`src/rtl/riscv_pkg.sv`:
```
// Shared fetch-stage definitions: FSM state encoding, the canonical NOP word
// and the default boot address.
package riscv_pkg;

  typedef enum logic [1:0] {
    ST_BOOT  = 2'd0,
    ST_FETCH = 2'd1,
    ST_EXEC  = 2'd2,
    ST_HALT  = 2'd3
  } fetch_state_t;

  // addi x0, x0, 0
  localparam logic [31:0] NOP_INSTR            = 32'h00000013;
  localparam logic [31:0] DEFAULT_RESET_VECTOR = 32'h00000000;

  // Instruction fetches must land on a 4-byte boundary.
  function automatic logic is_word_aligned(input logic [1:0] low_bits);
    return (low_bits == 2'b00);
  endfunction

endpackage

```
`src/rtl/mux2.sv`:
```
// Generic 2:1 mux: sel = 0 passes in_1, sel = 1 passes in_2.
module mux2 #(
  parameter int W = 32
) (
  input  logic [W-1:0] in_1,
  input  logic [W-1:0] in_2,
  input  logic         sel,
  output logic [W-1:0] out
);

  genvar gi;
  generate
    for (gi = 0; gi < W; gi++) begin : g_bit
      assign out[gi] = sel ? in_2[gi] : in_1[gi];
    end
  endgenerate

endmodule

```
`src/rtl/pc_adder.sv`:
```
// Sequential-PC adder; wraps modulo 2^W with no carry out.
module pc_adder #(
  parameter int W = 32
) (
  input  logic [W-1:0] pc,
  output logic [W-1:0] pc_plus4
);

  localparam logic [W-1:0] STEP = W'(4);

  assign pc_plus4 = pc + STEP;

endmodule

```
`src/rtl/pc_fetch_unit.sv`:
```
// Single-outstanding instruction fetch stage: BOOT -> FETCH <-> EXEC, with a
// sticky HALT on a misaligned jump/branch target.
module pc_fetch_unit
  import riscv_pkg::*;
#(
  parameter logic [31:0] RESET_VECTOR = DEFAULT_RESET_VECTOR,
  parameter int          XLEN         = 32
) (
  input  logic            clk,
  input  logic            rst_n,
  input  logic            stall_i,
  input  logic            pc_sel,
  input  logic [XLEN-1:0] target_addr,
  output logic            imem_req,
  output logic [XLEN-1:0] imem_addr,
  input  logic            imem_ready,
  input  logic [XLEN-1:0] imem_rdata,
  output logic            instr_valid,
  output logic [XLEN-1:0] instr_out,
  output logic [XLEN-1:0] pc_out,
  output logic [XLEN-1:0] pc_plus4,
  output logic            misaligned_err
);

  fetch_state_t    state_reg, state_next;
  logic [XLEN-1:0] pc_reg, pc_next;
  logic [XLEN-1:0] instr_reg, instr_next;
  logic            valid_reg, valid_next;
  logic            err_reg, err_next;
  logic            req_comb;
  logic [XLEN-1:0] sel_addr;

  pc_adder #(.W(XLEN)) u_pc_adder (
    .pc       (pc_reg),
    .pc_plus4 (pc_plus4)
  );

  mux2 #(.W(XLEN)) u_next_pc_mux (
    .in_1 (pc_plus4),
    .in_2 (target_addr),
    .sel  (pc_sel),
    .out  (sel_addr)
  );

  always_ff @(posedge clk or negedge rst_n) begin
    if (!rst_n) begin
      state_reg <= ST_BOOT;
    end else begin
      state_reg <= state_next;
    end
  end

  always_ff @(posedge clk or negedge rst_n) begin
    if (!rst_n) begin
      pc_reg    <= RESET_VECTOR;
      instr_reg <= NOP_INSTR;
      valid_reg <= 1'b0;
      err_reg   <= 1'b0;
    end else begin
      pc_reg    <= pc_next;
      instr_reg <= instr_next;
      valid_reg <= valid_next;
      err_reg   <= err_next;
    end
  end

  always_comb begin
    state_next = state_reg;
    pc_next    = pc_reg;
    instr_next = instr_reg;
    valid_next = valid_reg;
    err_next   = err_reg;
    req_comb   = 1'b0;

    case (state_reg)
      ST_BOOT: begin
        state_next = ST_FETCH;
      end

      ST_FETCH: begin
        req_comb = 1'b1;
        if (imem_ready) begin
          instr_next = imem_rdata;
          valid_next = 1'b1;
          state_next = ST_EXEC;
        end
      end

      ST_EXEC: begin
        if (!stall_i) begin
          valid_next = 1'b0;
          // A misaligned taken target freezes the PC so it still names the
          // instruction that caused the fault.
          if (pc_sel && !is_word_aligned(target_addr[1:0])) begin
            err_next   = 1'b1;
            state_next = ST_HALT;
          end else begin
            pc_next    = sel_addr;
            state_next = ST_FETCH;
          end
        end
      end

      ST_HALT: begin
        valid_next = 1'b0;
      end

      default: begin
        state_next = ST_BOOT;
      end
    endcase
  end

  assign imem_req       = req_comb;
  assign imem_addr      = pc_reg;
  assign pc_out         = pc_reg;
  assign instr_out      = instr_reg;
  assign instr_valid    = valid_reg;
  assign misaligned_err = err_reg;

endmodule

```
`config.mk`:
```
export PLATFORM = asap7
export DESIGN_NAME = pc_fetch_unit
export DESIGN_NICKNAME = d
export VERILOG_FILES = /design/src/rtl/riscv_pkg.sv /design/src/rtl/mux2.sv /design/src/rtl/pc_adder.sv /design/src/rtl/pc_fetch_unit.sv
export SDC_FILE = /design/constraint.sdc
export NUM_CORES = 1
export LEC_CHECK = 0
export BUFFER_PORTS_ARGS = -buffer_cell BUFx2_ASAP7_75t_R
export CAP_MARGIN = 20
export CELL_PAD_IN_SITES_DETAIL_PLACEMENT = 1
export CELL_PAD_IN_SITES_GLOBAL_PLACEMENT = 1
export CORE_MARGIN = 1.2
export CORE_UTILIZATION = 35
export CORNER = TC
export DETAILED_ROUTE_END_ITERATION = 7
export PLACE_DENSITY_LB_ADDON = 0.15
export SYNTH_ARGS = -nofsm -noshare
export SYNTH_HDL_FRONTEND = slang
export SYNTH_SLANG_ARGS = --single-unit
```
`constraint.sdc`:
```
# times in ps, capacitances in fF
create_clock -name clk -period 744 [get_ports clk]
set_input_delay 74.4 -clock clk [delete_from_list [all_inputs] [get_ports clk]]
set_output_delay 74.4 -clock clk [all_outputs]
set_load 1 [all_outputs]
```
==> results of run 1 <==
## worst register-to-register path, delay by kind of cell (launching register included)
kind             cells  stage delay [ps]
AND/OR/NAND/NOR      3              213
flip-flops           1               89
AO/OA/AOI/OAI        2               50
## cells by family after synthesis
family / after synthesis / share of synthesized area, %
buffers and inverters: 131 / 13.0
AO/OA/AOI/OAI: 98 / 17.8
flip-flops: 68 / 43.3
AND/OR/NAND/NOR: 130 / 20.4
XOR/XNOR: 20 / 5.41
other: 1 / 0.0735
## worst max path at each step
stage | depth (start not counted) | start | slack [ps] | endpoint
after CTS | 5 | imem_addr[2] | 257 | pc_plus4[25]
after global placement | 5 | imem_addr[2] | 337 | pc_plus4[25]
after floorplan | 6 | imem_addr[2] | 385 | pc_plus4[31]
after global routing | 5 | imem_addr[2] | 242 | pc_plus4[26]
after detailed placement | 5 | imem_addr[2] | 331 | pc_plus4[25]
final | 5 | imem_addr[2] | 257 | pc_plus4[25]
## layout make-up
| cell class | count | area (sq um) | share of cell area (%) |
|---|---|---|---|
| multi-input cells | 248 | 26.0 | 33.7 |
| flip-flops and latches | 68 | 25.8 | 33.5 |
| repair buffers | 201 | 14.7 | 19.1 |
| inverters | 73 | 3.19 | 4.14 |
| tie cells | 68 | 2.97 | 3.86 |
| well taps | 94 | 2.74 | 3.56 |
| clock buffers | 11 | 1.30 | 1.68 |
| clock inverters | 5 | 0.408 | 0.530 |
## layer usage
layer | GRT usage, % | share of wire (%)
M6 | 0 | 0
M2 | 19.3 | 38
M3 | 16.4 | 45
M4 | 3.59 | 11
M5 | 4.00 | 6.0
M7 | 0 | 0
## power groups by stage
stage / clock, uW / combinational (uW) / sequential [uW]
finish: 77.0 / 142 / 154
CTS: 79.0 / 144 / 155
global route: 82.5 / 151 / 157
global placement: 0 / 142 / 156
detailed placement: 0 / 143 / 157
floorplan: 0 / 86.5 / 154
## cell usage in the layout, fill, tap and decap left out, types with 2 or more instances in the layout
cell,instances
INVx3,3
AO22x1,2
AND2x2,9
OR2x2,5
OR4x1,16
AOI21x1,4
TIEHIx1,68
INVx1,73
XNOR2x2,18
OR4x2,2
OR3x1,16
BUFx3,2
AO21x1,53
OAI21x1,7
AND3x1,26
OA211x2,2
AO32x1,8
NOR3x1,4
BUFx4,9
NAND2x1,5
AND4x1,4
AO221x1,19
DFFASRHQNx1,68
NOR2x1,39
BUFx2,199
## through the flow
| stage | cell area [sq um] | cells | total power (uW) |
|---|---|---|---|
| finish | 77.0 | 768 | 373 |
| detailed placement | 75.3 | 752 | 301 |
| CTS | 77.0 | 768 | 378 |
| floorplan | 62.5 | 515 | 240 |
| global route | 77.0 | 768 | 390 |
| global placement | 75.3 | 752 | 298 |
==> results.ini, run 1 <==
[worst_setup_path]
cp_top_family = simple AND/OR/NAND/NOR gates
critPathMaxStageDelay_ps = 89
critPathArrivalTime_ps = 413
crit_top_cell = OR4x1
end_kind = output port
r2r_cells = 5
reg2reg_slack_ps = 375
worst_ep_required_time_ps = 670
path_buf_inv = 1
path_class = reg2out
cp_cell_sequence = OR4x1, OR3x2, OR4x1, AND2x2, BUFx2
cp-start-kind = register
worstPathMaxFanout = 17
r2r-end = imem_addr[26]
r2r_start = imem_addr[2]
critical-path-slowest-cell = DFFASRHQNx1

[sta]
fin_crit_sh_pct = 65.5
hold_viol_final = 0
rsz0062_at_grt = false
slew_violations = 0
slew_headroom_pct = 29.9
setup-tns-final_ps = 0
period_needed_ps = 487
fmax_mhz = 2050
tightest_slew_ps = 224
whs_ps = 27.2
finalSetupViolations = 0
worst_slack_ps = 257
skew_ps = 4.02

[power_and_ir_drop]
swShare_pct = 34.6
intPower_uw = 244
power_density_mw_per_mm2 = 4840
p_sw_uw = 129
ir_drop_uv = 1040
leakage_uw = 0.0580
power_frac_comb_pct = 38.0
clkPwrFrac_pct = 20.6
power_frac_seq_pct = 41.4

[synth]
yosysTopAreaCell = DFFASRHQNx1
avgSynthCellArea_sq_um = 0.133
yosys_warnings = 1
synth_area_sq_um = 59.5
synth_top_area_share_pct = 43.3
synthTopCellsByArea = DFFASRHQNx1 43%, AO21x1 7.8%, BUFx2 6.4%, NOR2x1 5.7%, INVx1 5.4%
ys_ff_latch = 68
synth.most_common_cell = INVx1
ys_async_sr_fraction_pct = 100
synth_cells = 448
ys_seq_area_share_pct = 43.3
synth_cell_types = 35
synth_flop_cell = DFFASRHQNx1
synth_common_cells = 73 x INVx1, 68 x DFFASRHQNx1, 53 x AO21x1

[final_layout]
area_growth_pct = 29.4
fin_util_pct = 46.8
antenna_cells = 0
fillers = 1174
final_nets = 738
drive_above_1_share_pct = 38.6

[detailed_routing]
viasPerCell = 6.55
wl_m3_um = 778
wl_m4_um = 197
route.vias.total = 5030
drt_iter0_markers = 147
wl_um = 1740
routedWlPerCell_um = 2.26
wl_m2_um = 656
route.detailed.drc = 0
firstDrtPassIters = 4
antenna_left = 0

[hold_path]
min_from = imem_rdata[22]
whs_endpoint = instr_out[22]
whs_path_depth = 2
hp-class = in2reg

[grt]
track_usage_pct = 8.81
grt_pass1_vias = 4919
grt_max_degree = 66
grt_overflow = 0
grt_first_pass_wirelength_um = 2710

[clock_network]
cts_made_buffers = 9
cts_tree = done
clk_latency_ps = 64
cts_setup_buffers = 0
ctsRootBufferMaster = BUFx4
cts_hold_buf = 0
path_clk_slew_ps = 25
clk_path_buf_depth = 2
htreeDepth = 3
cts_sinks = 68
cts_resized = 0

[floorplanning]
die_height_um = 15.4
die_w_um = 15.4
start_util_pct = 36.2
floorplan.die_area_sq_um = 238
pin_count = 200
core-area_sq_um = 164
num_rows = 47

[run]
maxCapViolations = 0

[placement]
place_congestion = 0.558
dp_hpwl_um = 1310
place_ws_ps = 331
portBuffers = 199

[status]
status = completed

(Power assumes the default switching activity.)
==> run 2, diff against run 1 <==
clock period = 510 ps   (was 744 ps; I/O delays follow)
==> results.ini, run 2 (same netlist as run 1, synthesis figures left out) <==
[worst_setup_path]
worstPathMaxFanout = 17  ; unchanged
end_kind = output port
path_class = reg2out
r2r_cells = 5  ; unchanged
cp-start-kind = register
critPathArrivalTime_ps = 410  ; -3 ps
r2r_start = imem_addr[2]
worst_ep_required_time_ps = 459  ; -211 ps
reg2reg_slack_ps = 142  ; -233 ps
r2r-end = imem_addr[26]

[detailed_routing]
wl_m3_um = 771  ; -0.90%
firstDrtPassIters = 4  ; unchanged
antenna_left = 0  ; unchanged
route.vias.total = 5063  ; +0.66%
wl_um = 1750  ; +0.98%
routedWlPerCell_um = 2.28  ; +0.72%
drt_iter0_markers = 167  ; +14%
route.detailed.drc = 0  ; unchanged
wl_m4_um = 181  ; -8.1%
wl_m2_um = 687  ; +4.7%
viasPerCell = 6.58  ; +0.39%

[final_layout]
antenna_cells = 0  ; unchanged
final_nets = 740  ; +0.27%
drive_above_1_share_pct = 38.8  ; +0.18 points
layout_commonest_cell = BUFx2
final_cell_mix = 203 x BUFx2, 73 x INVx1, 68 x DFFASRHQNx1, 68 x TIEHIx1, 53 x AO21x1
area_growth_pct = 29.9

[hold_path]
whs_endpoint = instr_out[31]
hp-class = in2reg
whs_path_depth = 2  ; unchanged
min_from = imem_rdata[31]

[floorplanning]
floorplan.die_area_sq_um = 238  ; unchanged
die_height_um = 15.4  ; unchanged
pin_count = 200  ; unchanged
start_util_pct = 36.2  ; unchanged
core-area_sq_um = 164  ; unchanged
die_w_um = 15.4  ; unchanged
num_rows = 47  ; unchanged

[grt]
track_usage_pct = 8.78  ; -0.024 points
grt_overflow = 0  ; unchanged
grt_first_pass_wirelength_um = 2690  ; -0.55%
grt_pass1_vias = 4917  ; -0.041%
grt_max_degree = 52  ; -21%

[sta]
period_needed_ps = 461
hold_viol_final = 0  ; unchanged
slew_headroom_pct = 24.6  ; -5.3 points
setup-tns-final_ps = 0  ; unchanged
slew_violations = 0  ; unchanged
worst_slack_ps = 49.4  ; -208 ps
skew_ps = 4.34  ; +0.319 ps
rsz0062_at_grt = false
fin_crit_sh_pct = 90.3
tightest_slew_ps = 241  ; +17.0 ps
fmax_mhz = 2170
finalSetupViolations = 0  ; unchanged

[power_and_ir_drop]
swShare_pct = 33.1  ; -1.5 points
power_frac_comb_pct = 37.6  ; -0.4 points
leakage_uw = 0.0585  ; +0.90%
power_frac_seq_pct = 41.0  ; -0.4 points
intPower_uw = 367  ; +51%
power_density_mw_per_mm2 = 7100  ; +47%
p_sw_uw = 182  ; +41%
ir_drop_uv = 1590  ; +54%
clkPwrFrac_pct = 21.3  ; +0.7 points

[clock_network]
cts_sinks = 68  ; unchanged
cts_resized = 0  ; unchanged
clk_latency_ps = 63  ; about the same
cts_made_buffers = 9  ; unchanged
htreeDepth = 3  ; unchanged
path_clk_slew_ps = 22  ; -3 ps
cts_setup_buffers = 0  ; unchanged
cts_tree = done
ctsRootBufferMaster = BUFx4
cts_hold_buf = 0  ; unchanged
clk_path_buf_depth = 2  ; unchanged

[placement]
place_ws_ps = 120  ; -211 ps
place_congestion = 0.559  ; +0.23%
portBuffers = 199  ; unchanged
dp_hpwl_um = 1340  ; +2.2%

[run]
maxCapViolations = 0  ; unchanged

[status]
status = completed

==> run 2: per-stage QoR <==
step | cell area [sq um] | util [%] | hold WS [ps] | total power, uW | instances
2_1_floorplan | 62.5 | - | 24.3 | 350 | 515
3_3_place_gp | 75.5 | 45.9 | 60.1 | 435 | 754
3_5_place_dp | 75.5 | 45.9 | 59.9 | 439 | 754
4_1_cts | 77.3 | 47.0 | 4.02 | 555 | 770
5_1_grt | 77.3 | 47.0 | 1.03 | 573 | 770
6_report | 77.3 | 47.0 | 6.58 | 549 | 770
==> run 2: power groups by stage <==
stage	logic, uW	clock network [uW]	registers [uW]
3_3_place_gp	207	0	228
2_1_floorplan	126	0	224
4_1_cts	210	119	226
5_1_grt	220	125	229
6_report	207	117	225
3_5_place_dp	209	0	230
==> run 2: worst max-delay path, cell delays in order, from the launching register on <==
cell and delay [ps]:
DFFASRHQNx1 87, OR4x1 74, OR3x2 77, OR4x1 56, AND2x2 27, BUFx2 19
==> run 2: worst max-delay path by stage <==
stage                       startpoint            to  slack [ps]
after floorplan           imem_addr[2]  pc_plus4[31]         175
after global placement    imem_addr[2]  pc_plus4[25]         125
after detailed placement  imem_addr[2]  pc_plus4[25]         120
after CTS                 imem_addr[2]  pc_plus4[25]          49
after global routing      imem_addr[2]  pc_plus4[25]          34
final                     imem_addr[2]  pc_plus4[25]          49
==> run 2: area by class of cell <==
class | instances | area (sq um)
well taps | 94 | 2.74
flip-flops and latches | 68 | 25.8
clock buffers | 16 | 1.79
multi-input cells | 248 | 26.0
tie cells | 68 | 2.97
inverters | 73 | 3.19
fillers | 1158 | 87.2
repair buffers | 203 | 14.9
==> run 2: routing by layer <==
layer	GRT usage [%]	part of all wire, %	vias up
M2	19.7	39	2758
M4	3.25	10	109
M6	0	0	0
M5	4.14	6.4	0
M7	0	0	-
M1	-	-	1847
M3	16.1	44	349
==> run 3, diff against run 2 <==
ABC_AREA = 1   (was not set)
CORE_UTILIZATION = 38   (was 35)
==> results.ini, run 3 <==
[hold_path]
whs_endpoint = imem_addr[16]
min_from = target_addr[16]
hp-class = in2reg
whs_path_depth = 3  ; +1

[final_layout]
final_area_sq_um = 84.5  ; +9.3%
layout_commonest_cell = BUFx2
fillers = 1285  ; +11%
final_cell_mix = 209 x BUFx2, 94 x INVx1, 68 x DFFASRHQNx1, 68 x TIEHIx1, 48 x NOR2x1
final_nets = 815  ; +10%
drive_above_1_share_pct = 37.3  ; -1.5 points
fin_util_pct = 49.9  ; +2.9 points
antenna_cells = 0  ; unchanged
area_growth_pct = 28.7

[worst_setup_path]
end_kind = output port
path_buf_inv = 2  ; +1
crit_top_cell = NOR2x1
path_class = reg2out
critPathMaxStageDelay_ps = 77  ; -9 ps
r2r_cells = 6  ; +1
reg2reg_slack_ps = 194  ; +52 ps
critical-path-slowest-cell = DFFASRHQNx1
worst_ep_required_time_ps = 459  ; about the same
cp_top_family = simple AND/OR/NAND/NOR gates
r2r-end = imem_addr[6]
cp.depth = 7  ; +2
cp_cell_sequence = NOR2x1, NAND2x1, NOR2x1, AND2x2, XOR2x2, INVx1, BUFx2
critPathArrivalTime_ps = 332  ; -78 ps
cp-start-kind = register
worstPathMaxFanout = 4  ; -13
r2r_start = state_reg[1]

[clock_network]
clk_latency_ps = 64  ; about the same
ctsRootBufferMaster = BUFx4
path_clk_slew_ps = 24  ; +3 ps
cts_tree = done
clk_path_buf_depth = 2  ; unchanged
cts_made_buffers = 9  ; unchanged
cts_setup_buffers = 0  ; unchanged
htreeDepth = 3  ; unchanged
cts_sinks = 68  ; unchanged
cts_hold_buf = 3  ; +3
cts_resized = 0  ; unchanged

[sta]
hold_viol_final = 0  ; unchanged
tightest_slew_ps = 242  ; +0.538 ps
fin_crit_sh_pct = 75.0  ; -15 points
slew_headroom_pct = 24.4  ; -0.17 points
fmax_mhz = 2610  ; +20%
setup-tns-final_ps = 0  ; unchanged
rsz0062_at_grt = false
skew_ps = 3.63  ; -0.716 ps
period_needed_ps = 383  ; -78.1 ps
slew_violations = 0  ; unchanged
finalSetupViolations = 0  ; unchanged

[detailed_routing]
wl_um = 1730  ; -1.1%
wl_m2_um = 605  ; -12%
drt_iter0_markers = 94  ; -44%
wl_m4_um = 161  ; -11%
wl_m3_um = 845  ; +9.6%
antenna_left = 0  ; unchanged
firstDrtPassIters = 2  ; -2
route.vias.total = 5204  ; +2.8%
viasPerCell = 6.14  ; -6.6%
routedWlPerCell_um = 2.05  ; -10%
route.detailed.drc = 0  ; unchanged

[power_and_ir_drop]
clkPwrFrac_pct = 11.0  ; -10 points
p_sw_uw = 416  ; +130%
intPower_uw = 565  ; +54%
ir_drop_uv = 2080  ; +31%
swShare_pct = 42.4  ; +9.3 points
power_frac_seq_pct = 32.9  ; -8.1 points
power_density_mw_per_mm2 = 11600  ; +64%
leakage_uw = 0.0571  ; -2.3%
total_power_uw = 982  ; +79%
power_frac_comb_pct = 56.1  ; +19 points

[run]
maxCapViolations = 0  ; unchanged

[synth]
avgSynthCellArea_sq_um = 0.129  ; -3.1%
ys_seq_area_share_pct = 39.3  ; -4.0 points
ys_async_sr_fraction_pct = 100  ; unchanged
synth_top_area_share_pct = 39.3  ; -4.0 points
synth_cell_types = 31  ; -11%
synth_common_cells = 94 x INVx1, 68 x DFFASRHQNx1, 49 x BUFx2
yosysTopAreaCell = DFFASRHQNx1
synth_area_sq_um = 65.7  ; +10%
synth.most_common_cell = INVx1
synthTopCellsByArea = DFFASRHQNx1 39%, NOR2x1 6.4%, INVx1 6.3%, AOI22x1 6.2%, OAI21x1 6.2%
ys_ff_latch = 68  ; unchanged
synth_flop_cell = DFFASRHQNx1
yosys_warnings = 1  ; unchanged
synth_cells = 510  ; +14%

[placement]
placed_area_sq_um = 82.2  ; +8.9%
portBuffers = 199  ; unchanged
dp_hpwl_um = 1380  ; +3.2%
place_congestion = 0.560  ; +0.20%

[floorplanning]
floorplan.die_area_sq_um = 242  ; +1.3%
num_rows = 48  ; +2.1%
pin_count = 200  ; unchanged
die_w_um = 15.5  ; +0.67%
die_height_um = 15.5  ; +0.67%
start_util_pct = 38.8  ; +2.6 points
core-area_sq_um = 169  ; +3.0%

[grt]
track_usage_pct = 8.73  ; -0.049 points
grt_max_degree = 37  ; -29%
grt_pass1_vias = 5365  ; +9.1%
grt_first_pass_wirelength_um = 2700  ; +0.41%
grt_overflow = 0  ; unchanged

[status]
status = completed

==> run 3: changes by cell type after synthesis, sizes merged, moves of 12 or more <==
| cell | previous run | this run |
|---|---|---|
| AND3 | 26 | 38 |
| AO21 | 53 | 32 |
| AO221 | 20 | 2 |
| AOI22 | 0 | 28 |
| INV | 73 | 100 |
| NAND2 | 5 | 54 |
| NOR2 | 39 | 51 |
| OAI21 | 7 | 35 |
| OR3 | 17 | 2 |
| OR4 | 18 | 0 |
| XNOR2 | 19 | 0 |
| XOR2 | 1 | 18 |
==> run 3: cell families (layout without fill, tap and decap cells) <==
logic type	Yosys count	count (layout)	synth area share [%]
and+or+nand+nor	165	165	24.6
buffers and inverters	153	327	12.9
AOI/OAI and AO/OA	105	105	18.8
DFF	68	68	39.3
xor gates and xnor gates	18	18	4.42
other	1	68	0.0666
==> run 3: final cells by class <==
type,count,area [sq um],share of cell area (%)
inverter,100,4.46,5.28
timing repair buffer,211,15.5,18.3
sequential,68,25.8,30.5
clock inverter,5,0.423,0.500
multi-input combinational,288,31.4,37.1
tie,68,2.97,3.52
clock buffer,11,1.20,1.41
tap,96,2.80,3.31
==> run 3: how the worst max path moves through the flow <==
stage	startpoint	endpoint	slack [ps]
detailed placement	imem_ready	instr_out[0]	193
finish	imem_addr[9]	pc_plus4[17]	127
global placement	imem_ready	instr_out[30]	195
global route	imem_addr[9]	pc_plus4[17]	110
CTS	imem_addr[9]	pc_plus4[17]	123
floorplan	imem_addr[2]	pc_plus4[17]	230
==> run 3: power groups by stage <==
stage | Clock [uW] | Combinational [uW] | Sequential, uW
after floorplan | 0 | 387 | 315
after global placement | 0 | 554 | 327
after detailed placement | 0 | 557 | 328
after CTS | 110 | 560 | 324
after global routing | 115 | 587 | 329
final | 108 | 551 | 323
==> run 3: metrics by stage <==
step           worst slack (ps)  std cells  hold WS, ps
2_1_floorplan               230        577         24.3
3_3_place_gp                195        822         55.8
3_5_place_dp                193        822         56.1
4_1_cts                     123        841        0.442
5_1_grt                     110        847       0.0115
6_report                    127        847         3.17
==> run 3: layer usage <==
metal  GRT usage, %  vias to the layer above  share of wire [%]
M1                -                     1968                  -
M2             16.9                     2782                 35
M3             18.1                      330                 49
M4             3.46                      124                9.3
M5             4.19                        0                6.9
M6                0                        0                  0
M7                0                        -                  0
==> run 3: tightest hold or removal path, stage by stage <==
cell	delay, ps
BUFx2	15
AOI22x1	9
OAI21x1	8
